This design was run with a modified .lib file in place of the original IHP SG13G2 PDK's. Gate delays, capacitances and power were changed (see the excerpt below), so these are not the results of the original IHP SG13G2. The PDK's .lef, .gds and wire RC files are unchanged.

[src/rtl/dest_pipe_tracker_pkg.sv]
// Shared definitions for the E/M/W destination-record tracker:
// record layout, bubble constant and the saturating Tnew decrement.
package dest_pipe_tracker_pkg;

    localparam int TNEW_W = 2;

    typedef struct packed {
        logic [4:0]        a3;
        logic              reg_write;
        logic [TNEW_W-1:0] tnew;
        logic              jal;
        logic              jalr;
    } dest_rec_t;

    localparam dest_rec_t RECORD_BUBBLE = '0;

    function automatic logic [TNEW_W-1:0] sat_dec(input logic [TNEW_W-1:0] x);
        logic [TNEW_W-1:0] r;
        if (x == {TNEW_W{1'b0}}) begin
            r = {TNEW_W{1'b0}};
        end else begin
            r = x - {{(TNEW_W-1){1'b0}}, 1'b1};
        end
        return r;
    endfunction

endpackage

[src/rtl/dest_pipe_tracker_hazard_stall_cmp.sv]
// One source operand's load-use check against the E and M records;
// instantiated once for rs and once for rt.
module hazard_stall_cmp
    import dest_pipe_tracker_pkg::*;
(
    input  logic [4:0]        addr,
    input  logic              use_reg,
    input  logic [TNEW_W-1:0] tuse,
    input  dest_rec_t         rec_e,
    input  dest_rec_t         rec_m,
    output logic              stall
);

    logic hit_e;
    logic hit_m;

    // Stall while a producer in E or M still needs more cycles than the consumer can wait.
    always_comb begin
        hit_e = (addr == rec_e.a3) && rec_e.reg_write && (rec_e.tnew > tuse);
        hit_m = (addr == rec_m.a3) && rec_m.reg_write && (rec_m.tnew > tuse);
        if (use_reg && (addr != 5'd0)) begin
            stall = hit_e || hit_m;
        end else begin
            stall = 1'b0;
        end
    end

endmodule

[src/rtl/dest_pipe_tracker.sv]
// Destination-record pipeline for E/M/W feeding the forwarding unit,
// plus the Tuse/Tnew load-use stall and a saturating stall counter.
module dest_pipe_tracker #(
    parameter int STALL_CNT_W = 32,
    parameter int TNEW_W      = dest_pipe_tracker_pkg::TNEW_W
) (
    input  logic                   clk,
    input  logic                   reset,
    input  logic [4:0]             A1_D,
    input  logic [4:0]             A2_D,
    input  logic                   use_rs_D,
    input  logic                   use_rt_D,
    input  logic [TNEW_W-1:0]      Tuse_rs_D,
    input  logic [TNEW_W-1:0]      Tuse_rt_D,
    input  logic [4:0]             A3_D,
    input  logic                   RegWrite_D,
    input  logic [TNEW_W-1:0]      Tnew_D,
    input  logic                   jal_D,
    input  logic                   jalr_D,
    output logic [4:0]             A3_E,
    output logic [4:0]             A3_M,
    output logic [4:0]             A3_W,
    output logic                   RegWrite_E,
    output logic                   RegWrite_M,
    output logic                   RegWrite_W,
    output logic [TNEW_W-1:0]      Tnew_E,
    output logic [TNEW_W-1:0]      Tnew_M,
    output logic [TNEW_W-1:0]      Tnew_W,
    output logic                   jal_E,
    output logic                   jal_M,
    output logic                   jal_W,
    output logic                   jalr_E,
    output logic                   jalr_M,
    output logic                   jalr_W,
    output logic                   stall,
    output logic [STALL_CNT_W-1:0] stall_cnt
);

    dest_pipe_tracker_pkg::dest_rec_t rec_e;
    dest_pipe_tracker_pkg::dest_rec_t rec_m;
    dest_pipe_tracker_pkg::dest_rec_t rec_w;
    dest_pipe_tracker_pkg::dest_rec_t rec_d;
    logic stall_rs;
    logic stall_rt;

    hazard_stall_cmp u_cmp_rs (
        .addr    (A1_D),
        .use_reg (use_rs_D),
        .tuse    (Tuse_rs_D),
        .rec_e   (rec_e),
        .rec_m   (rec_m),
        .stall   (stall_rs)
    );

    hazard_stall_cmp u_cmp_rt (
        .addr    (A2_D),
        .use_reg (use_rt_D),
        .tuse    (Tuse_rt_D),
        .rec_e   (rec_e),
        .rec_m   (rec_m),
        .stall   (stall_rt)
    );

    assign stall = stall_rs | stall_rt;

    // Non-writing instructions and writes to $0 become an all-zero record so they never match.
    always_comb begin
        if (RegWrite_D && (A3_D != 5'd0)) begin
            rec_d.a3        = A3_D;
            rec_d.reg_write = 1'b1;
            rec_d.tnew      = Tnew_D;
            rec_d.jal       = jal_D;
            rec_d.jalr      = jalr_D;
        end else begin
            rec_d = dest_pipe_tracker_pkg::RECORD_BUBBLE;
        end
    end

    // Advance records each cycle; E takes a bubble while stalled. Counter saturates.
    always_ff @(posedge clk or posedge reset) begin
        if (reset) begin
            rec_e     <= dest_pipe_tracker_pkg::RECORD_BUBBLE;
            rec_m     <= dest_pipe_tracker_pkg::RECORD_BUBBLE;
            rec_w     <= dest_pipe_tracker_pkg::RECORD_BUBBLE;
            stall_cnt <= {STALL_CNT_W{1'b0}};
        end else begin
            rec_e      <= stall ? dest_pipe_tracker_pkg::RECORD_BUBBLE : rec_d;
            rec_m      <= rec_e;
            rec_m.tnew <= dest_pipe_tracker_pkg::sat_dec(rec_e.tnew);
            rec_w      <= rec_m;
            rec_w.tnew <= dest_pipe_tracker_pkg::sat_dec(rec_m.tnew);
            if (stall && (stall_cnt != {STALL_CNT_W{1'b1}})) begin
                stall_cnt <= stall_cnt + {{(STALL_CNT_W-1){1'b0}}, 1'b1};
            end else begin
                stall_cnt <= stall_cnt;
            end
        end
    end

    assign A3_E       = rec_e.a3;
    assign A3_M       = rec_m.a3;
    assign A3_W       = rec_w.a3;
    assign RegWrite_E = rec_e.reg_write;
    assign RegWrite_M = rec_m.reg_write;
    assign RegWrite_W = rec_w.reg_write;
    assign Tnew_E     = rec_e.tnew;
    assign Tnew_M     = rec_m.tnew;
    assign Tnew_W     = rec_w.tnew;
    assign jal_E      = rec_e.jal;
    assign jal_M      = rec_m.jal;
    assign jal_W      = rec_w.jal;
    assign jalr_E     = rec_e.jalr;
    assign jalr_M     = rec_m.jalr;
    assign jalr_W     = rec_w.jalr;

endmodule

[config.mk]
export PLATFORM = ihp-sg13g2
export DESIGN_NAME = dest_pipe_tracker
export DESIGN_NICKNAME = d
export VERILOG_FILES = /design/src/rtl/dest_pipe_tracker_pkg.sv /design/src/rtl/dest_pipe_tracker_hazard_stall_cmp.sv /design/src/rtl/dest_pipe_tracker.sv
export SDC_FILE = /design/constraint.sdc
export NUM_CORES = 1
export LEC_CHECK = 0
export ABC_CLOCK_PERIOD_IN_PS = 1900
export CORE_MARGIN = 22
export CORE_UTILIZATION = 25
export DETAILED_ROUTE_END_ITERATION = 7
export DONT_BUFFER_PORTS = 1
export GPL_TIMING_DRIVEN = 0
export LIB_FILES = /design/modified/sg13g2_stdcell_typ_1p20V_25C.lib
export SYNTH_ARGS = -nofsm -noshare
export SYNTH_HDL_FRONTEND = slang
export SYNTH_SLANG_ARGS = --single-unit
export TNS_END_PERCENT = 1
[constraint.sdc]
create_clock -name clk -period 1.9 [get_ports clk]
set_clock_uncertainty 0.1 [all_clocks]
set_input_delay 0.38 -clock clk [delete_from_list [all_inputs] [get_ports clk]]
set_output_delay 0.38 -clock clk [all_outputs]
set_load 0.05 [all_outputs]
[ihp-sg13g2_excerpts/config.mk]
# Excerpt of ihp-sg13g2/config.mk
# A value set with ?= is a default, which the design's own settings replace.
export DONT_USE_CELLS += \
sg13g2_lgcp_1 \
sg13g2_sighold \
sg13g2_slgcp_1 \
sg13g2_dfrbp_2
export IO_PLACER_V ?= Metal2
export IO_PLACER_H ?= Metal3
export CORE_MARGIN ?= 17.5
export PLACE_DENSITY ?= 0.65
export MIN_ROUTING_LAYER    ?= Metal2
export MAX_ROUTING_LAYER    ?= Metal5
[ihp-sg13g2_excerpts/tech.lef]
# Excerpt of ihp-sg13g2/lef/sg13g2_tech.lef
LAYER Metal1
  TYPE ROUTING ;
  DIRECTION HORIZONTAL ;
  PITCH 0.42 ;
  WIDTH 0.16 ;
END Metal1
LAYER Metal2
  TYPE ROUTING ;
  DIRECTION VERTICAL ;
  PITCH 0.48 ;
  WIDTH 0.20 ;
END Metal2
LAYER Metal3
  TYPE ROUTING ;
  DIRECTION HORIZONTAL ;
  PITCH 0.42 ;
  WIDTH 0.20 ;
END Metal3
LAYER Metal4
  TYPE ROUTING ;
  DIRECTION VERTICAL ;
  PITCH 0.48 ;
  WIDTH 0.20 ;
END Metal4
LAYER Metal5
  TYPE ROUTING ;
  DIRECTION HORIZONTAL ;
  PITCH 0.42 ;
  WIDTH 0.20 ;
END Metal5
# Excerpt of ihp-sg13g2/lef/sg13g2_stdcell.lef
SITE CoreSite
  CLASS CORE ;
  SIZE 0.48 BY 3.78 ;
END CoreSite
[ihp-sg13g2_excerpts/setRC.tcl]
# Excerpt of ihp-sg13g2/setRC.tcl
# kohm/um and pF/um, for estimates until the routed wires are extracted.
set_layer_rc -layer Metal2 -resistance 2.53519E-03 -capacitance 1.69121E-04
set_layer_rc -layer Metal3 -resistance 1.54329E-03 -capacitance 1.82832E-04
set_layer_rc -layer Metal4 -resistance 6.31424E-04 -capacitance 1.66454E-04
set_layer_rc -layer Metal5 -resistance 6.84051E-04 -capacitance 8.57431E-05
set_wire_rc -signal -resistance 2.07259E-03 -capacitance 1.73072E-04
set_wire_rc -clock -resistance 2.48603E-03 -capacitance 1.44812E-04
[ihp-sg13g2_excerpts/modified/cells.lib]
/* Modified .lib (not the original IHP SG13G2 values) */
/* An excerpt, not the whole library; the values are the modified ones that the flow read. It holds,
   for a selection of cell families, the type with the most instances after synthesis (run 1). It
   also covers part of the worst setup path after synthesis (run 1). Delay tables are given for some
   arcs of that path, cut to the rows and columns near its slews and loads. Where several tables fit
   an arc's edges, the slowest sets its delay; tables that set no delay on this path are left out.
   The other tables are samples, cut to their first index points. Everything else is left out. */
/* /design/modified/sg13g2_stdcell_typ_1p20V_25C.lib (modified) */
library (sg13g2_stdcell_typ_1p20V_25C) {
  delay_model : table_lookup;
  capacitive_load_unit (1,pf);
  leakage_power_unit : "1pW";
  time_unit : "1ns";
  voltage_unit : "1V";
  input_threshold_pct_fall : 50;
  input_threshold_pct_rise : 50;
  nom_voltage : 1.2;
  output_threshold_pct_fall : 50;
  output_threshold_pct_rise : 50;
  slew_lower_threshold_pct_fall : 20;
  slew_lower_threshold_pct_rise : 20;
  slew_upper_threshold_pct_fall : 80;
  slew_upper_threshold_pct_rise : 80;
  power_lut_template (POWER_7x7ds1) {
    variable_1 : input_transition_time;
    variable_2 : total_output_net_capacitance;
  }
  lu_table_template (TIMING_DELAY_7x7ds1) {
    variable_1 : input_net_transition;
    variable_2 : total_output_net_capacitance;
  }
  power_lut_template (passive_POWER_7x1ds1) {
    variable_1 : input_transition_time;
  }
  cell (sg13g2_a21oi_1) {
    area : 9.072;
    cell_leakage_power : 103.029;
    pin (Y) {
      direction : "output";
      function : "!((A1*A2)+B1)";
      max_capacitance : 0.3;
      timing () {
        related_pin : "B1";
        timing_sense : negative_unate;
        timing_type : combinational;
        when : "(A1 * !A2)";
        cell_fall (TIMING_DELAY_7x7ds1) {
          index_1 ("0.0186, 0.0966");
          index_2 ("0.001, 0.0234, 0.039");
          values ( \
            "0.0276038, 0.0921978, 0.135259", \
            "0.0546201, 0.149449, 0.19627" \
          );
        }
      }
    }
    pin (A1) {
      direction : "input";
      capacitance : 0.00220016;
    }
    pin (A2) {
      direction : "input";
      capacitance : 0.00222613;
    }
    pin (B1) {
      direction : "input";
      capacitance : 0.00210115;
    }
  }
  cell (sg13g2_and4_1) {
    area : 14.5152;
    cell_leakage_power : 147.352;
    pin (X) {
      direction : "output";
      function : "(A*B*C*D)";
      max_capacitance : 0.3;
      timing () {
        related_pin : "A";
        timing_sense : positive_unate;
        timing_type : combinational;
        cell_rise (TIMING_DELAY_7x7ds1) {
          index_1 ("0.0186, 0.0966, 0.174");
          index_2 ("0.001, 0.0234");
          values ( \
            "0.113783, 0.19665", \
            "0.14386, 0.227413", \
            "0.168425, 0.252895" \
          );
        }
      }
    }
    pin (A) {
      direction : "input";
      capacitance : 0.00182472;
    }
    pin (B) {
      direction : "input";
      capacitance : 0.00192176;
    }
    pin (C) {
      direction : "input";
      capacitance : 0.00191822;
    }
    pin (D) {
      direction : "input";
      capacitance : 0.00192435;
    }
  }
  cell (sg13g2_buf_1) {
    area : 7.2576;
    cell_leakage_power : 97.079;
    pin (X) {
      direction : "output";
      function : "A";
      max_capacitance : 0.3;
    }
    pin (A) {
      direction : "input";
      capacitance : 0.00196915;
    }
  }
  cell (sg13g2_buf_2) {
    area : 9.072;
    pin (X) {
      direction : "output";
      function : "A";
      max_capacitance : 0.6;
      timing () {
        related_pin : "A";
        timing_sense : positive_unate;
        timing_type : combinational;
        cell_rise (TIMING_DELAY_7x7ds1) {
          index_1 ("0.0186, 0.0966, 0.174");
          index_2 ("0.0468, 0.078");
          values ( \
            "0.172897, 0.232855", \
            "0.225671, 0.285563", \
            "0.260888, 0.320872" \
          );
        }
      }
    }
    pin (A) {
      direction : "input";
      capacitance : 0.00227876;
    }
  }
  cell (sg13g2_dfrbpq_1) {
    area : 48.9888;
    cell_leakage_power : 474.78;
    pin (Q) {
      direction : "output";
      function : "IQ";
      max_capacitance : 0.3;
      timing () {
        related_pin : "CLK";
        timing_sense : non_unate;
        timing_type : rising_edge;
        cell_rise (TIMING_DELAY_7x7ds1) {
          index_1 ("0.0186, 0.0966, 0.174");
          index_2 ("0.001, 0.0234, 0.039");
          values ( \
            "0.142244, 0.201616, 0.241034", \
            "0.176434, 0.236329, 0.275852", \
            "0.199792, 0.259578, 0.299091" \
          );
        }
      }
    }
    pin (CLK) {
      direction : "input";
      capacitance : 0.00235423;
      internal_power () {
        rise_power (passive_POWER_7x1ds1) {
          index_1 ("0.0186, 0.0966");
          values ( \
            "0.00740136, 0.00714254" \
          );
        }
      }
    }
    pin (D) {
      direction : "input";
      capacitance : 0.00120668;
    }
    pin (RESET_B) {
      direction : "input";
      capacitance : 0.00432366;
    }
    ff (IQ,IQN) {
      clear : "RESET_B'";
      clocked_on : "CLK";
      next_state : "D";
    }
  }
  cell (sg13g2_inv_1) {
    area : 5.4432;
    cell_leakage_power : 94.5048;
    pin (Y) {
      direction : "output";
      function : "!(A)";
      max_capacitance : 0.3;
      timing () {
        related_pin : "A";
        timing_sense : negative_unate;
        timing_type : combinational;
        cell_rise (TIMING_DELAY_7x7ds1) {
          index_1 ("0.0186, 0.0966, 0.174");
          index_2 ("0.001, 0.0234");
          values ( \
            "0.0189195, 0.0781051", \
            "0.0366467, 0.117189", \
            "0.0455026, 0.148148" \
          );
        }
      }
    }
    pin (A) {
      direction : "input";
      capacitance : 0.00295347;
    }
  }
  cell (sg13g2_mux2_1) {
    area : 18.144;
    cell_leakage_power : 231.559;
    pin (X) {
      direction : "output";
      function : "(!S*A0)+(S*A1)";
      max_capacitance : 0.3;
      timing () {
        related_pin : "A0";
        timing_sense : positive_unate;
        timing_type : combinational;
        cell_rise (TIMING_DELAY_7x7ds1) {
          index_1 ("0.0186, 0.0966, 0.174");
          index_2 ("0.001, 0.0234");
          values ( \
            "0.106535, 0.201764", \
            "0.154424, 0.250102", \
            "0.187012, 0.283894" \
          );
        }
      }
    }
    pin (A0) {
      direction : "input";
      capacitance : 0.00247469;
    }
    pin (A1) {
      direction : "input";
      capacitance : 0.0025673;
    }
    pin (S) {
      direction : "input";
      capacitance : 0.00449478;
    }
  }
  cell (sg13g2_nand2b_1) {
    area : 9.072;
    pin (Y) {
      direction : "output";
      function : "!(!A_N*B)";
      max_capacitance : 0.3;
      timing () {
        related_pin : "A_N";
        timing_sense : positive_unate;
        timing_type : combinational;
        cell_fall (TIMING_DELAY_7x7ds1) {
          index_1 ("0.0186, 0.0966");
          index_2 ("0.001, 0.0234");
          values ( \
            "0.0989875, 0.250724", \
            "0.149876, 0.302549" \
          );
        }
      }
    }
    pin (A_N) {
      direction : "input";
      capacitance : 0.00237671;
    }
    pin (B) {
      direction : "input";
      capacitance : 0.00320689;
    }
  }
  cell (sg13g2_nand4_1) {
    area : 10.8864;
    cell_leakage_power : 68.6788;
    pin (Y) {
      direction : "output";
      function : "!(A*B*C*D)";
      max_capacitance : 0.3;
      internal_power () {
        related_pin : "D";
        rise_power (POWER_7x7ds1) {
          index_1 ("0.0186, 0.0966, 0.174");
          index_2 ("0.001, 0.0234");
          values ( \
            "0.00163502, 0.00160876", \
            "0.00149338, 0.00155048", \
            "0.00150923, 0.00151149" \
          );
        }
      }
    }
    pin (A) {
      direction : "input";
      capacitance : 0.00304329;
    }
    pin (B) {
      direction : "input";
      capacitance : 0.00319096;
    }
    pin (C) {
      direction : "input";
      capacitance : 0.00321081;
    }
    pin (D) {
      direction : "input";
      capacitance : 0.0031793;
    }
  }
  cell (sg13g2_nor2_1) {
    area : 7.2576;
    cell_leakage_power : 104.484;
    pin (Y) {
      direction : "output";
      function : "!(A+B)";
      max_capacitance : 0.3;
      timing () {
        related_pin : "A";
        timing_sense : negative_unate;
        timing_type : combinational;
        cell_rise (TIMING_DELAY_7x7ds1) {
          index_1 ("0.0186, 0.0966");
          index_2 ("0.001, 0.0234");
          values ( \
            "0.0440453, 0.181563", \
            "0.0688911, 0.214242" \
          );
        }
      }
    }
    pin (A) {
      direction : "input";
      capacitance : 0.00307109;
    }
    pin (B) {
      direction : "input";
      capacitance : 0.00294825;
    }
  }
  cell (sg13g2_o21ai_1) {
    area : 9.072;
    cell_leakage_power : 165.898;
    pin (Y) {
      direction : "output";
      function : "!((A1+A2)*B1)";
      max_capacitance : 0.3;
      timing () {
        related_pin : "A1";
        timing_sense : negative_unate;
        timing_type : combinational;
        cell_rise (TIMING_DELAY_7x7ds1) {
          index_1 ("0.0186, 0.0966");
          index_2 ("0.001, 0.0234");
          values ( \
            "0.078873, 0.26388", \
            "0.112511, 0.302118" \
          );
        }
      }
    }
    pin (A1) {
      direction : "input";
      capacitance : 0.00236009;
    }
    pin (A2) {
      direction : "input";
      capacitance : 0.00233842;
    }
    pin (B1) {
      direction : "input";
      capacitance : 0.00224674;
    }
  }
  cell (sg13g2_or2_1) {
    area : 9.072;
    cell_leakage_power : 160.853;
    pin (X) {
      direction : "output";
      function : "(A+B)";
      max_capacitance : 0.3;
      timing () {
        related_pin : "A";
        timing_sense : positive_unate;
        timing_type : combinational;
        cell_rise (TIMING_DELAY_7x7ds1) {
          index_1 ("0.0186, 0.0966, 0.174");
          index_2 ("0.001, 0.0234, 0.039");
          values ( \
            "0.0653854, 0.141916, 0.192298", \
            "0.108495, 0.185632, 0.236076", \
            "0.136297, 0.214442, 0.264838" \
          );
        }
      }
    }
    pin (A) {
      direction : "input";
      capacitance : 0.00222187;
    }
    pin (B) {
      direction : "input";
      capacitance : 0.00206741;
    }
  }
  cell (sg13g2_xnor2_1) {
    area : 14.5152;
    pin (Y) {
      direction : "output";
      function : "!(A^B)";
      max_capacitance : 0.3;
      timing () {
        related_pin : "B";
        timing_sense : positive_unate;
        timing_type : combinational;
        when : "A";
        cell_fall (TIMING_DELAY_7x7ds1) {
          index_1 ("0.0186, 0.0966, 0.174, 0.3294");
          index_2 ("0.001, 0.0234, 0.039");
          values ( \
            "0.101435, 0.230098, 0.319805", \
            "0.146581, 0.278646, 0.368663", \
            "0.175895, 0.309591, 0.399577", \
            "0.217923, 0.35534, 0.445096" \
          );
        }
      }
    }
    pin (A) {
      direction : "input";
      capacitance : 0.00483474;
    }
    pin (B) {
      direction : "input";
      capacitance : 0.00437595;
    }
  }
  cell (sg13g2_xor2_1) {
    area : 14.5152;
    cell_leakage_power : 240.262;
    pin (X) {
      direction : "output";
      function : "(A^B)";
      max_capacitance : 0.3;
      internal_power () {
        related_pin : "B";
        rise_power (POWER_7x7ds1) {
          index_1 ("0.0186, 0.0966, 0.174");
          index_2 ("0.001, 0.0234, 0.039");
          values ( \
            "0.00682783, 0.00642551, 0.00621752", \
            "0.00615823, 0.00610489, 0.00597051", \
            "0.00600868, 0.00602903, 0.0059304" \
          );
        }
      }
    }
    pin (A) {
      direction : "input";
      capacitance : 0.00494093;
    }
    pin (B) {
      direction : "input";
      capacitance : 0.00441662;
    }
  }
}
# results with the modified .lib
== The excerpt's cells in the synthesized netlist (run 1) ==
Instances and area
  dfrbpq_1: number 62, area 3037.3 um2
  xor2_1: number 29, area 420.9 um2
  xnor2_1: number 16, area 232.2 um2
  nand4_1: number 16, area 174.2 um2
  nor2_1: number 16, area 116.1 um2
  inv_1: number 12, area 65.3 um2
  nand2b_1: number 11, area 99.8 um2
  and4_1: number 8, area 116.1 um2
  a21oi_1: number 6, area 54.4 um2
  mux2_1: number 3, area 54.4 um2
  o21ai_1: number 3, area 27.2 um2
  or2_1: number 3, area 27.2 um2
  buf_1: number 3, area 21.8 um2
  buf_2: number 2, area 18.1 um2
  types not in the excerpt (13): number 65, area 647.7 um2
  all cells: number 255, area 5113.0 um2

== Cell delays on the worst setup path before layout (run 1) ==
No wires, ideal clock.
Launch
  path type: input port to flip-flop
  arrival at the input port: 0.3800 ns
Arc by arc
  nand2b_1: timing arc A_N->Y, edges fall->fall, input slew 0.0000 ns, load 0.0022 pF, arc delay 0.0947 ns
  a221oi_1: timing arc A2->Y, edges fall->rise, input slew 0.0828 ns, load 0.0033 pF, arc delay 0.2036 ns
  nand4_1: timing arc D->Y, edges rise->fall, input slew 0.1388 ns, load 0.0022 pF, arc delay 0.2026 ns
  a21oi_1: timing arc A2->Y, edges fall->rise, input slew 0.1490 ns, load 0.0022 pF, arc delay 0.1265 ns
  a21oi_1: timing arc B1->Y, edges rise->fall, input slew 0.0721 ns, load 0.0068 pF, arc delay 0.0682 ns
  inv_1: timing arc A->Y, edges fall->rise, input slew 0.0808 ns, load 0.0191 pF, arc delay 0.0947 ns
  buf_2: timing arc A->X, edges rise->rise, input slew 0.0852 ns, load 0.0771 pF, arc delay 0.2762 ns
  nand3_1: timing arc B->Y, edges rise->fall, input slew 0.2267 ns, load 0.0044 pF, arc delay 0.2047 ns
  xnor2_1: timing arc B->Y, edges fall->fall, input slew 0.1546 ns, load 0.0012 pF, arc delay 0.1698 ns
End of the path
  arrival: 1.8210 ns
  data required time: 1.6756 ns
  slack: -0.1454 ns

# results with the modified .lib
==> results of run 1 <==
-- sequential cells by signal (all words and copies together) (netlist names), 2 cells and up --
name       flops
stall_cnt     32
A3_W           5
Tnew_W         2
Tnew_E         2
A3_E           5
Tnew_M         2
A3_M           5
-- cell type report --
type	instances	area [um2]
Inverter	12	67.1
Multi-Input combinational cell	176	1990
Sequential cell	62	3090
Buffer	5	90.7
Fill cell	1262	13400
Timing Repair Buffer	30	419
Clock buffer	31	855
-- layer usage --
layer   part of all wire, %  track usage (%)  vias to the layer above
Metal3                   46             7.70                       36
Metal1                    -                -                     1039
Metal4                  1.3                0                        0
Metal2                   53             11.6                      950
Metal5                    0                0                        -
-- cells by family (layout without fill, tap and decap cells) --
family	after synthesis	after routing
AND/OR/NAND/NOR	115	115
XOR/XNOR	45	45
buffers and inverters	17	78
flip-flops	62	62
AO/OA/AOI/OAI	13	13
multiplexers	3	3
-- report_power, final --
part / switching (uW) / internal (uW)
combinational: 36.5 / 31.0
clock: 453 / 910
sequential: 86.8 / 1200
total: 576 / 2140
-- what timing repair did --
item	4_1_cts	5_1_grt
gates cloned	0	0
setup endpoints to repair	41	41
hold endpoints to repair	9	0
setup buffers	6	0
pin swaps	17	2
hold buffers	10	0
gates resized for setup	41	0
-- metrics by stage --
step / hold slack [ps] / setup TNS (ps) / setup WS, ps / utilization (%)
after global routing: 131 / -12370 / -628 / 32.6
final: 127 / -5840 / -457 / 32.6
after global placement: 234 / -12780 / -567 / 25.8
after floorplan: 210 / -157 / -53.0 / -
after CTS: 128 / -6870 / -505 / 32.6
after detailed placement: 229 / -20770 / -1140 / 26.3
-- worst max-delay path, stage by stage, from the launching register on --
cell and delay [ps]:
dfrbpq_2 260, nand2b_1 140, a221oi_1 230, nand4_1 240
o21ai_1 100, a21oi_2 140, inv_2 60, buf_8 110
buf_16 100, buf_16 110
-- Yosys cell counts (all sizes together) --
library cell	instances	share of area, %
inv	12	1.3
nand2	13	1.8
o21ai	3	0.53
buf	5	0.78
nor2b	2	0.35
dfrbpq	62	59
and2	6	1.1
xnor2	16	4.5
a221oi	3	0.85
nor4	5	1.3
or4	1	0.28
and3	8	2.0
nand4	16	3.4
mux2	3	1.1
a21oi	6	1.1
and4	8	2.3
a21o	1	0.25
nor3	10	1.8
or2	3	0.53
nor2	17	2.5
nand2b	12	2.2
nand3	14	2.5
xor2	29	8.2
-- final timing paths --
path,slack [ps],endpoint,cells past startpoint,from
setup / recovery,-460,stall,9,Tnew_E[0]
max in group asynchronous,680,A3_M[4],4,reset
min in group asynchronous,260,RegWrite_W,2,reset
setup reg to reg,-290,stall_cnt[1],7,stall_cnt[18]
hold / removal,130,RegWrite_E,2,RegWrite_D
hold reg to reg,190,A3_W[1],0,A3_M[1]
==> impl_metrics.tcl, run 1 <==
set metrics [dict create \
    violations "fanout limit, setup timing" \
    synthMuxAreaShare_pct 1.06 \
    worstPathMaxFanout 8 \
    synth_nets 283 \
    path_class "flip-flop to output pin" \
    design_area_um2 6500 \
    drv_slew 0 \
    setup_viol 33 \
    viasPerCell 6.41 \
    power.total_uw 2720 \
    cts_tree "built" \
    cts-root-buf "buf_8" \
    synth_cell_types 27 \
    synth_compound_area_share_pct 2.70 \
    grt_pass1_vias 2162 \
    num_antenna_cells 0 \
    io-pin-count 91 \
    synth_comb_area_leader "simple AND/OR/NAND/NOR gates" \
    syn_inst 255 \
    grtUsageTotal_pct 4.72 \
    worst_setup_path_end_kind "output pin" \
    final_cells 316 \
    metal2_length_um 6220 \
    relSlewSlack_pct 82.3 \
    gp_congestion 0.532 \
    drv_fanout 1 \
    layout_commonest_cell "dfrbpq_1" \
    syn-cell-area_um2 5110 \
    worstMarginPinSlew_ps 444 \
    layout_setup_ws_ps -457 \
    tap_cells 0 \
    core_um2 19900 \
    drive_above_1_share_pct 19.6 \
    die_height_um 187 \
    dr.pass1.iters 4 \
    syn_to_final_growth_pct 27.2 \
    hold_viol_final 0 \
    die_x_um 187 \
    ir_drop_uv 3380 \
    start_util_pct 25.6 \
    dr_wl_metal4_um 154 \
    io_buffers 0 \
    drcViolationCount 0 \
    timing.fmax_mhz 424 \
    fin_nets 332 \
    grt_pass1_wl_um 17200 \
    cts_made_buffers 17 \
    drt_iter0_markers 119 \
    grt_overflow_total 0 \
    wl_metal3_um 5460 \
    grt_max_degree 17 \
    place_inst 269 \
    wirelength_um 11800 \
    htree_levels 4 \
    clock_sinks 62 \
    seq_area_frac_synth_pct 59.4 \
    synth-seq-cells 62 \
    clk_path_buf_depth 2 \
    die_area_um2 35000 \
    synth-xor-area-share_pct 12.8 \
    path_clk_slew_ps 40 \
    synth.avg_cell_area_um2 20.1 \
    clk_latency_ps 390 \
    rsz0062_at_grt "yes" \
    drv_cap 0 \
    hold_class "primary input to flip-flop" \
    place_area_um2 5240 \
    crit_arrival_ps 1880 \
    yosysWarnings 1 \
    synth_simple_gate_area_share_pct 22.0 \
    ant_nets 0 \
    fin_crit_ps 2360 \
    wl_per_cell_um 37.5 \
    power-per-cell-area_nw_per_um2 418 \
    antenna_found_initial 0 \
    crit_required_ps 1420 \
    layout_common_cells "dfrbpq_1, xor2_1, buf_1" \
    dp_hpwl_um 9110 \
    worst_setup_path_start_kind "flip-flop" \
    rows 37 \
    status "complete, but fails checks" \
    num_vias 2025 \
    p_leak_uw 1.32 \
    finalCritPeriodShare_pct 124 \
]
(Power assumes the default switching activity.)
==> run 2: changes to the inputs <==
--- a/config.mk
+++ b/config.mk
@@ -5,7 +5,7 @@
 export SDC_FILE = /design/constraint.sdc
 export NUM_CORES = 1
 export LEC_CHECK = 0
-export ABC_CLOCK_PERIOD_IN_PS = 1900
+export ABC_CLOCK_PERIOD_IN_PS = 2400
 export CORE_MARGIN = 22
 export CORE_UTILIZATION = 25
 export DETAILED_ROUTE_END_ITERATION = 7
==> constraint.sdc (replaced) <==
create_clock -name clk -period 2.4 [get_ports clk]
set_clock_uncertainty 0.1 [all_clocks]
set_input_delay 0.48 -clock clk [delete_from_list [all_inputs] [get_ports clk]]
set_output_delay 0.48 -clock clk [all_outputs]
set_load 0.05 [all_outputs]
# results with the modified .lib
==> run 2 against run 1 <==
The run ends with fanout limit unresolved. Critical path depth shrank 1. Setup slack gained 480 ps. Clock power shrank 25%. Cell count shrank 7.3%. Power shrank 24%. Die area is the same.
==> impl_metrics.tcl, run 2 (synthesis gave the netlist of run 1 again) <==
set metrics [dict create \
    clk_latency_ps 390 \
    worst_setup_path_start_kind "flip-flop" \
    num_antenna_cells 0 \
    drv_cap 0 \
    htree_levels 4 \
    fin_crit_ps 2370 \
    tap_cells 0 \
    wl_metal3_um 5530 \
    status "complete, but fails checks" \
    final_cells 293 \
    rows 37 \
    clock_sinks 62 \
    antenna_found_initial 0 \
    path_clk_slew_ps 40 \
    viasPerCell 6.65 \
    violations "fanout limit" \
    r2r-start "stall_cnt[18]" \
    dp_hpwl_um 9030 \
    io-pin-count 91 \
    worstPathMaxFanout 8 \
    cts_tree "built" \
    regMostFlops "stall_cnt" \
    wirelength_um 11400 \
    hold_class "primary input to flip-flop" \
    drv_slew 0 \
    ir_drop_uv 23300 \
    wl_per_cell_um 39.1 \
    place_inst 270 \
    pwr-share-seq_pct 49.1 \
    grtUsageTotal_pct 4.53 \
    num_vias 1948 \
    hold_viol_final 0 \
    worstRegToRegCells 7 \
    swShare_pct 20.5 \
    fin_nets 321 \
    grt_pass1_wl_um 16500 \
    core_um2 19900 \
    timing.fmax_mhz 421 \
    power.share.clock_pct 48.8 \
    switching_power_uw 427 \
    ant_nets 0 \
    cts_made_buffers 17 \
    grt_pass1_vias 2025 \
    regToRegEndpoint "stall_cnt[1]" \
    crit_arrival_ps 1790 \
    io_buffers 0 \
    clk_path_buf_depth 2 \
    internal_power_uw 1650 \
    drcViolationCount 0 \
    hold_start "Tnew_D[1]" \
    p_comb_share_pct 2.1 \
    syn_to_final_growth_pct 20.4 \
    whs_path_depth 2 \
    worstMarginPinSlew_ps 401 \
    crit_required_ps 1820 \
    gp_congestion 0.533 \
    cts-root-buf "buf_8" \
    dr.pass1.iters 4 \
    relSlewSlack_pct 84.0 \
    die_area_um2 35000 \
    p_leak_uw 1.35 \
    start_util_pct 25.6 \
    die_height_um 187 \
    layout_common_cells "dfrbpq_1, xor2_1, dfrbpq_2" \
    layout_commonest_cell "dfrbpq_1" \
    die_x_um 187 \
    worst_setup_path_end_kind "output pin" \
    drt_iter0_markers 76 \
    largest_register_ffs 32 \
    path_class "flip-flop to output pin" \
    design_area_um2 6160 \
    finalCritPeriodShare_pct 98.9 \
    dr_wl_metal4_um 136 \
    grt_overflow_total 0 \
    grt_max_degree 17 \
    regToRegSetupSlack_ps 160 \
    rsz0062_at_grt "yes" \
    place_area_um2 5220 \
    hold_ws_ps 69.6 \
    drv_fanout 1 \
    setup_viol 0 \
    metal2_length_um 5780 \
    holdPathEnd "Tnew_E[1]" \
    power-per-cell-area_nw_per_um2 338 \
    drive_above_1_share_pct 18.8 \
]
==> run 2: changes by cell type in the layout (fill, tap and decap cells not counted), sizes merged <==
cell	previous run	this run
buf	56	43
dlygate4sd3	10	0
==> run 2: worst max-delay path by stage <==
| stage | startpoint | to | slack (ps) |
|---|---|---|---|
| after floorplan | Tuse_rt_D[0] | stall_cnt[18] | 250 |
| after global placement | Tuse_rt_D[0] | stall_cnt[23] | -110 |
| after detailed placement | Tuse_rt_D[0] | stall_cnt[23] | -650 |
| after CTS | Tnew_E[1] | stall | -110 |
| after global routing | Tnew_E[1] | stall | -180 |
| final | Tnew_E[1] | stall | 30 |
==> run 2: power groups by stage <==
stage / registers, uW / clock network (uW) / logic, uW
floorplan: 1020 / 0 / 32.5
global placement: 1030 / 0 / 39.8
detailed placement: 1030 / 0 / 44.3
CTS: 1020 / 1040 / 45.4
global route: 1030 / 1080 / 50.1
finish: 1020 / 1020 / 44.6
==> run 2: what timing repair did <==
item,CTS,global route
gates resized for setup,27,11
setup endpoints to repair,15,23
hold buffers,0,0
pin swaps,5,8
setup buffers,2,3
==> run 2: metal layers <==
layer | GRT usage (%) | part of all wire, %
Metal2 | 10.9 | 51
Metal3 | 7.60 | 48
Metal4 | 0 | 1.2
Metal5 | 0 | 0
==> run 2: stage by stage <==
step / TNS [ps] / worst slack, ps / total power, uW / utilization (%)
detailed placement: -5370 / -649 / 1070 / 26.2
global placement: -1080 / -114 / 1070 / 25.6
CTS: -130 / -113 / 2100 / 30.8
floorplan: 0 / 255 / 1050 / -
finish: 0 / 25.6 / 2080 / 30.9
global route: -197 / -180 / 2160 / 30.9
==> run 2: cell type report <==
class / count / area, um2
Buffer: 5 / 76.2
Multi-Input combinational cell: 176 / 1980
Inverter: 12 / 70.8
Fill cell: 1276 / 13800
Sequential cell: 62 / 3080
Timing Repair Buffer: 19 / 183
Clock buffer: 19 / 767
==> run 2: critical path, cell delays in order, from the launching register on <==
cell,delay [ps]
dfrbpq_2,270
nand2b_1,140
a221oi_1,240
nand4_1,230
a21oi_1,140
a21oi_2,110
inv_4,60
buf_16,110
buf_16,110
==> run 3: changes to the inputs <==
--- a/config.mk
+++ b/config.mk
@@ -14,5 +14,6 @@
 export LIB_FILES = /design/modified/sg13g2_stdcell_typ_1p20V_25C.lib
 export SYNTH_ARGS = -nofsm -noshare
 export SYNTH_HDL_FRONTEND = slang
+export SYNTH_HIERARCHICAL = 1
 export SYNTH_SLANG_ARGS = --single-unit
 export TNS_END_PERCENT = 1
# results with the modified .lib
==> run 3 against run 2 <==
The flow still finishes with violations (fanout limit). Design area shrank 0.56%. Non-clock buffer count increased by 2. Setup slack better by 13 ps. Synthesized cell count rose by 0.78%. Clock-buffer cell count unchanged. Critical endpoint is now stall_cnt[15]. Largest cell class unchanged.
==> impl_metrics.tcl, run 3 <==
set metrics [dict create \
    worstRegToRegCells 9 \
    rsz0062_at_grt "yes" \
    drcViolationCount 0 \
    utilization_pct 30.6 \
    swShare_pct 20.6 \
    largest_register_ffs 32 \
    worstPathMaxFanout 8 \
    io_buffers 0 \
    worst_setup_path_start_kind "flip-flop" \
    clk_latency_ps 400 \
    syn_inst 257 \
    layout_commonest_cell "dfrbpq_1" \
    regToRegSetupSlack_ps 40 \
    power.total_uw 2080 \
    synth_flop_cell "dfrbpq_1" \
    grt_pass1_wl_um 16100 \
    syn_to_final_growth_pct 19.4 \
    grt_pass1_vias 1964 \
    violations "fanout limit" \
    start_util_pct 25.6 \
    relSlewSlack_pct 80.9 \
    setup_viol 0 \
    grtUsageTotal_pct 4.47 \
    synth_area_leaders "dfrbpq_1, xnor2_1, nand4_1" \
    grt_overflow_total 0 \
    regMostFlops "stall_cnt" \
    path_clk_slew_ps 40 \
    holdPathEnd "jalr_E" \
    antenna_found_initial 0 \
    worst_setup_path_end_kind "flip-flop" \
    p_leak_uw 1.36 \
    layout_setup_ws_ps 38.8 \
    rows 37 \
    yosysWarnings 5 \
    die_area_um2 35000 \
    switching_power_uw 428 \
    finalCritPeriodShare_pct 98.4 \
    drv_slew 0 \
    crit_required_ps 2570 \
    drv_cap 0 \
    fin_nets 324 \
    num_vias 1957 \
    ant_nets 0 \
    hold_viol_final 0 \
    hold_class "primary input to flip-flop" \
    pre_cts_slack_ps -403 \
    fin_setup_tns_ps 0 \
    regToRegEndpoint "stall_cnt[15]" \
    final_cells 296 \
    cts_tree "built" \
    synth_cell_types 27 \
    dp_hpwl_um 8920 \
    p_comb_share_pct 2.1 \
    place_inst 270 \
    gp_congestion 0.494 \
    synth_nets 285 \
    tap_cells 0 \
    internal_power_uw 1650 \
    layout_common_cells "dfrbpq_1, xnor2_1, nand4_1" \
    htree_levels 4 \
    clk_path_buf_depth 2 \
    path_class "flip-flop to flip-flop" \
    synth_top_cell_by_area "dfrbpq_1" \
    grt_max_degree 17 \
    core_um2 20000 \
    seq_area_frac_synth_pct 59.3 \
    synth.top_cells.by_count "dfrbpq_1, xnor2_1, nand4_1" \
    wirelength_um 11100 \
    clock_sinks 62 \
    timing.fmax_mhz 424 \
    drt_iter0_markers 89 \
    cts-root-buf "buf_8" \
    synth.avg_cell_area_um2 19.9 \
    die_height_um 187 \
    die_x_um 187 \
    syn-cell-area_um2 5130 \
    cts_made_buffers 17 \
    ir_drop_uv 1630 \
    ctsHoldBuffers 0 \
    viasPerCell 6.61 \
    power.share.clock_pct 49.2 \
    num_antenna_cells 0 \
    wl_per_cell_um 37.5 \
    pwr-share-seq_pct 48.7 \
    status "complete, but fails checks" \
    synth-seq-cells 62 \
    power-per-cell-area_nw_per_um2 339 \
    drv_fanout 1 \
    yosysTopAreaCellShare_pct 59.3 \
    drive_above_1_share_pct 14.9 \
    fin_crit_ps 2360 \
    hold_start "jalr_D" \
    r2r-start "Tnew_E[0]" \
    yosysMostFrequentCell "dfrbpq_1" \
    crit_arrival_ps 2530 \
    n_fill_cell 1294 \
    whs_path_depth 1 \
    io-pin-count 91 \
    worstMarginPinSlew_ps 479 \
    dr.pass1.iters 4 \
]
## run 3: timing repair
item                       CTS  global route
resized for setup           11             7
setup endpoints to repair   20            31
setup buffers                3             5
pin swaps                    7             7
## run 3: worst max-delay path, cell delays in order (launching register included)
cell and delay (ps):
dfrbpq_2 250, nand2b_1 140, a221oi_1 250, nand4_1 260
a21oi_2 130, nor2_2 100, or3_2 280, nor3_2 270
nand4_1 270, xnor2_1 190
## run 3: worst max-delay path by stage
stage	start	endpoint	slack (ps)
after detailed placement	Tuse_rt_D[0]	stall_cnt[24]	-400
final	Tnew_E[0]	stall_cnt[15]	40
after CTS	stall_cnt[7]	stall_cnt[4]	-30
after floorplan	Tuse_rs_D[0]	stall_cnt[24]	10
after global placement	Tuse_rt_D[0]	stall_cnt[28]	-340
after global routing	Tnew_E[1]	stall_cnt[17]	-190
## run 3: layout make-up
cell class	instances	area (um2)	area share, %
Sequential cell	62	3060	49.9
Multi-Input combinational cell	180	2030	33.2
Clock buffer	19	767	12.5
Timing Repair Buffer	21	174	2.85
Inverter	9	54.4	0.889
Buffer	5	38.1	0.622
## run 3: through the flow
stage | hold slack (ps) | area [um2]
floorplan | 210 | 5130
global placement | 222 | 5130
detailed placement | 223 | 5230
CTS | 44.4 | 6030
global route | 31.5 | 6120
finish | 63.8 | 6120
## run 3: logic make-up after synthesis
family | Yosys count | synth area share [%]
AND/OR/NAND/NOR | 126 | 24.4
flip-flops | 62 | 59.3
XOR/XNOR | 39 | 11.0
buffers and inverters | 15 | 1.84
AO/OA/AOI/OAI | 13 | 2.73
multiplexers | 2 | 0.708
## run 3: power by group through the flow
stage	clock [uW]	combinational (uW)	sequential, uW
2_1_floorplan	0	32.0	1010
3_3_place_gp	0	38.3	1020
3_5_place_dp	0	43.1	1020
4_1_cts	1040	43.3	1010
5_1_grt	1090	49.2	1020
6_report	1020	43.1	1010
## run 3: routing by layer
layer	vias up	wire length, um	GRT usage [%]
Metal4	2	161	0
Metal3	25	4570	6.59
Metal1	1030	-	-
Metal5	-	2	0
Metal2	900	6370	11.9
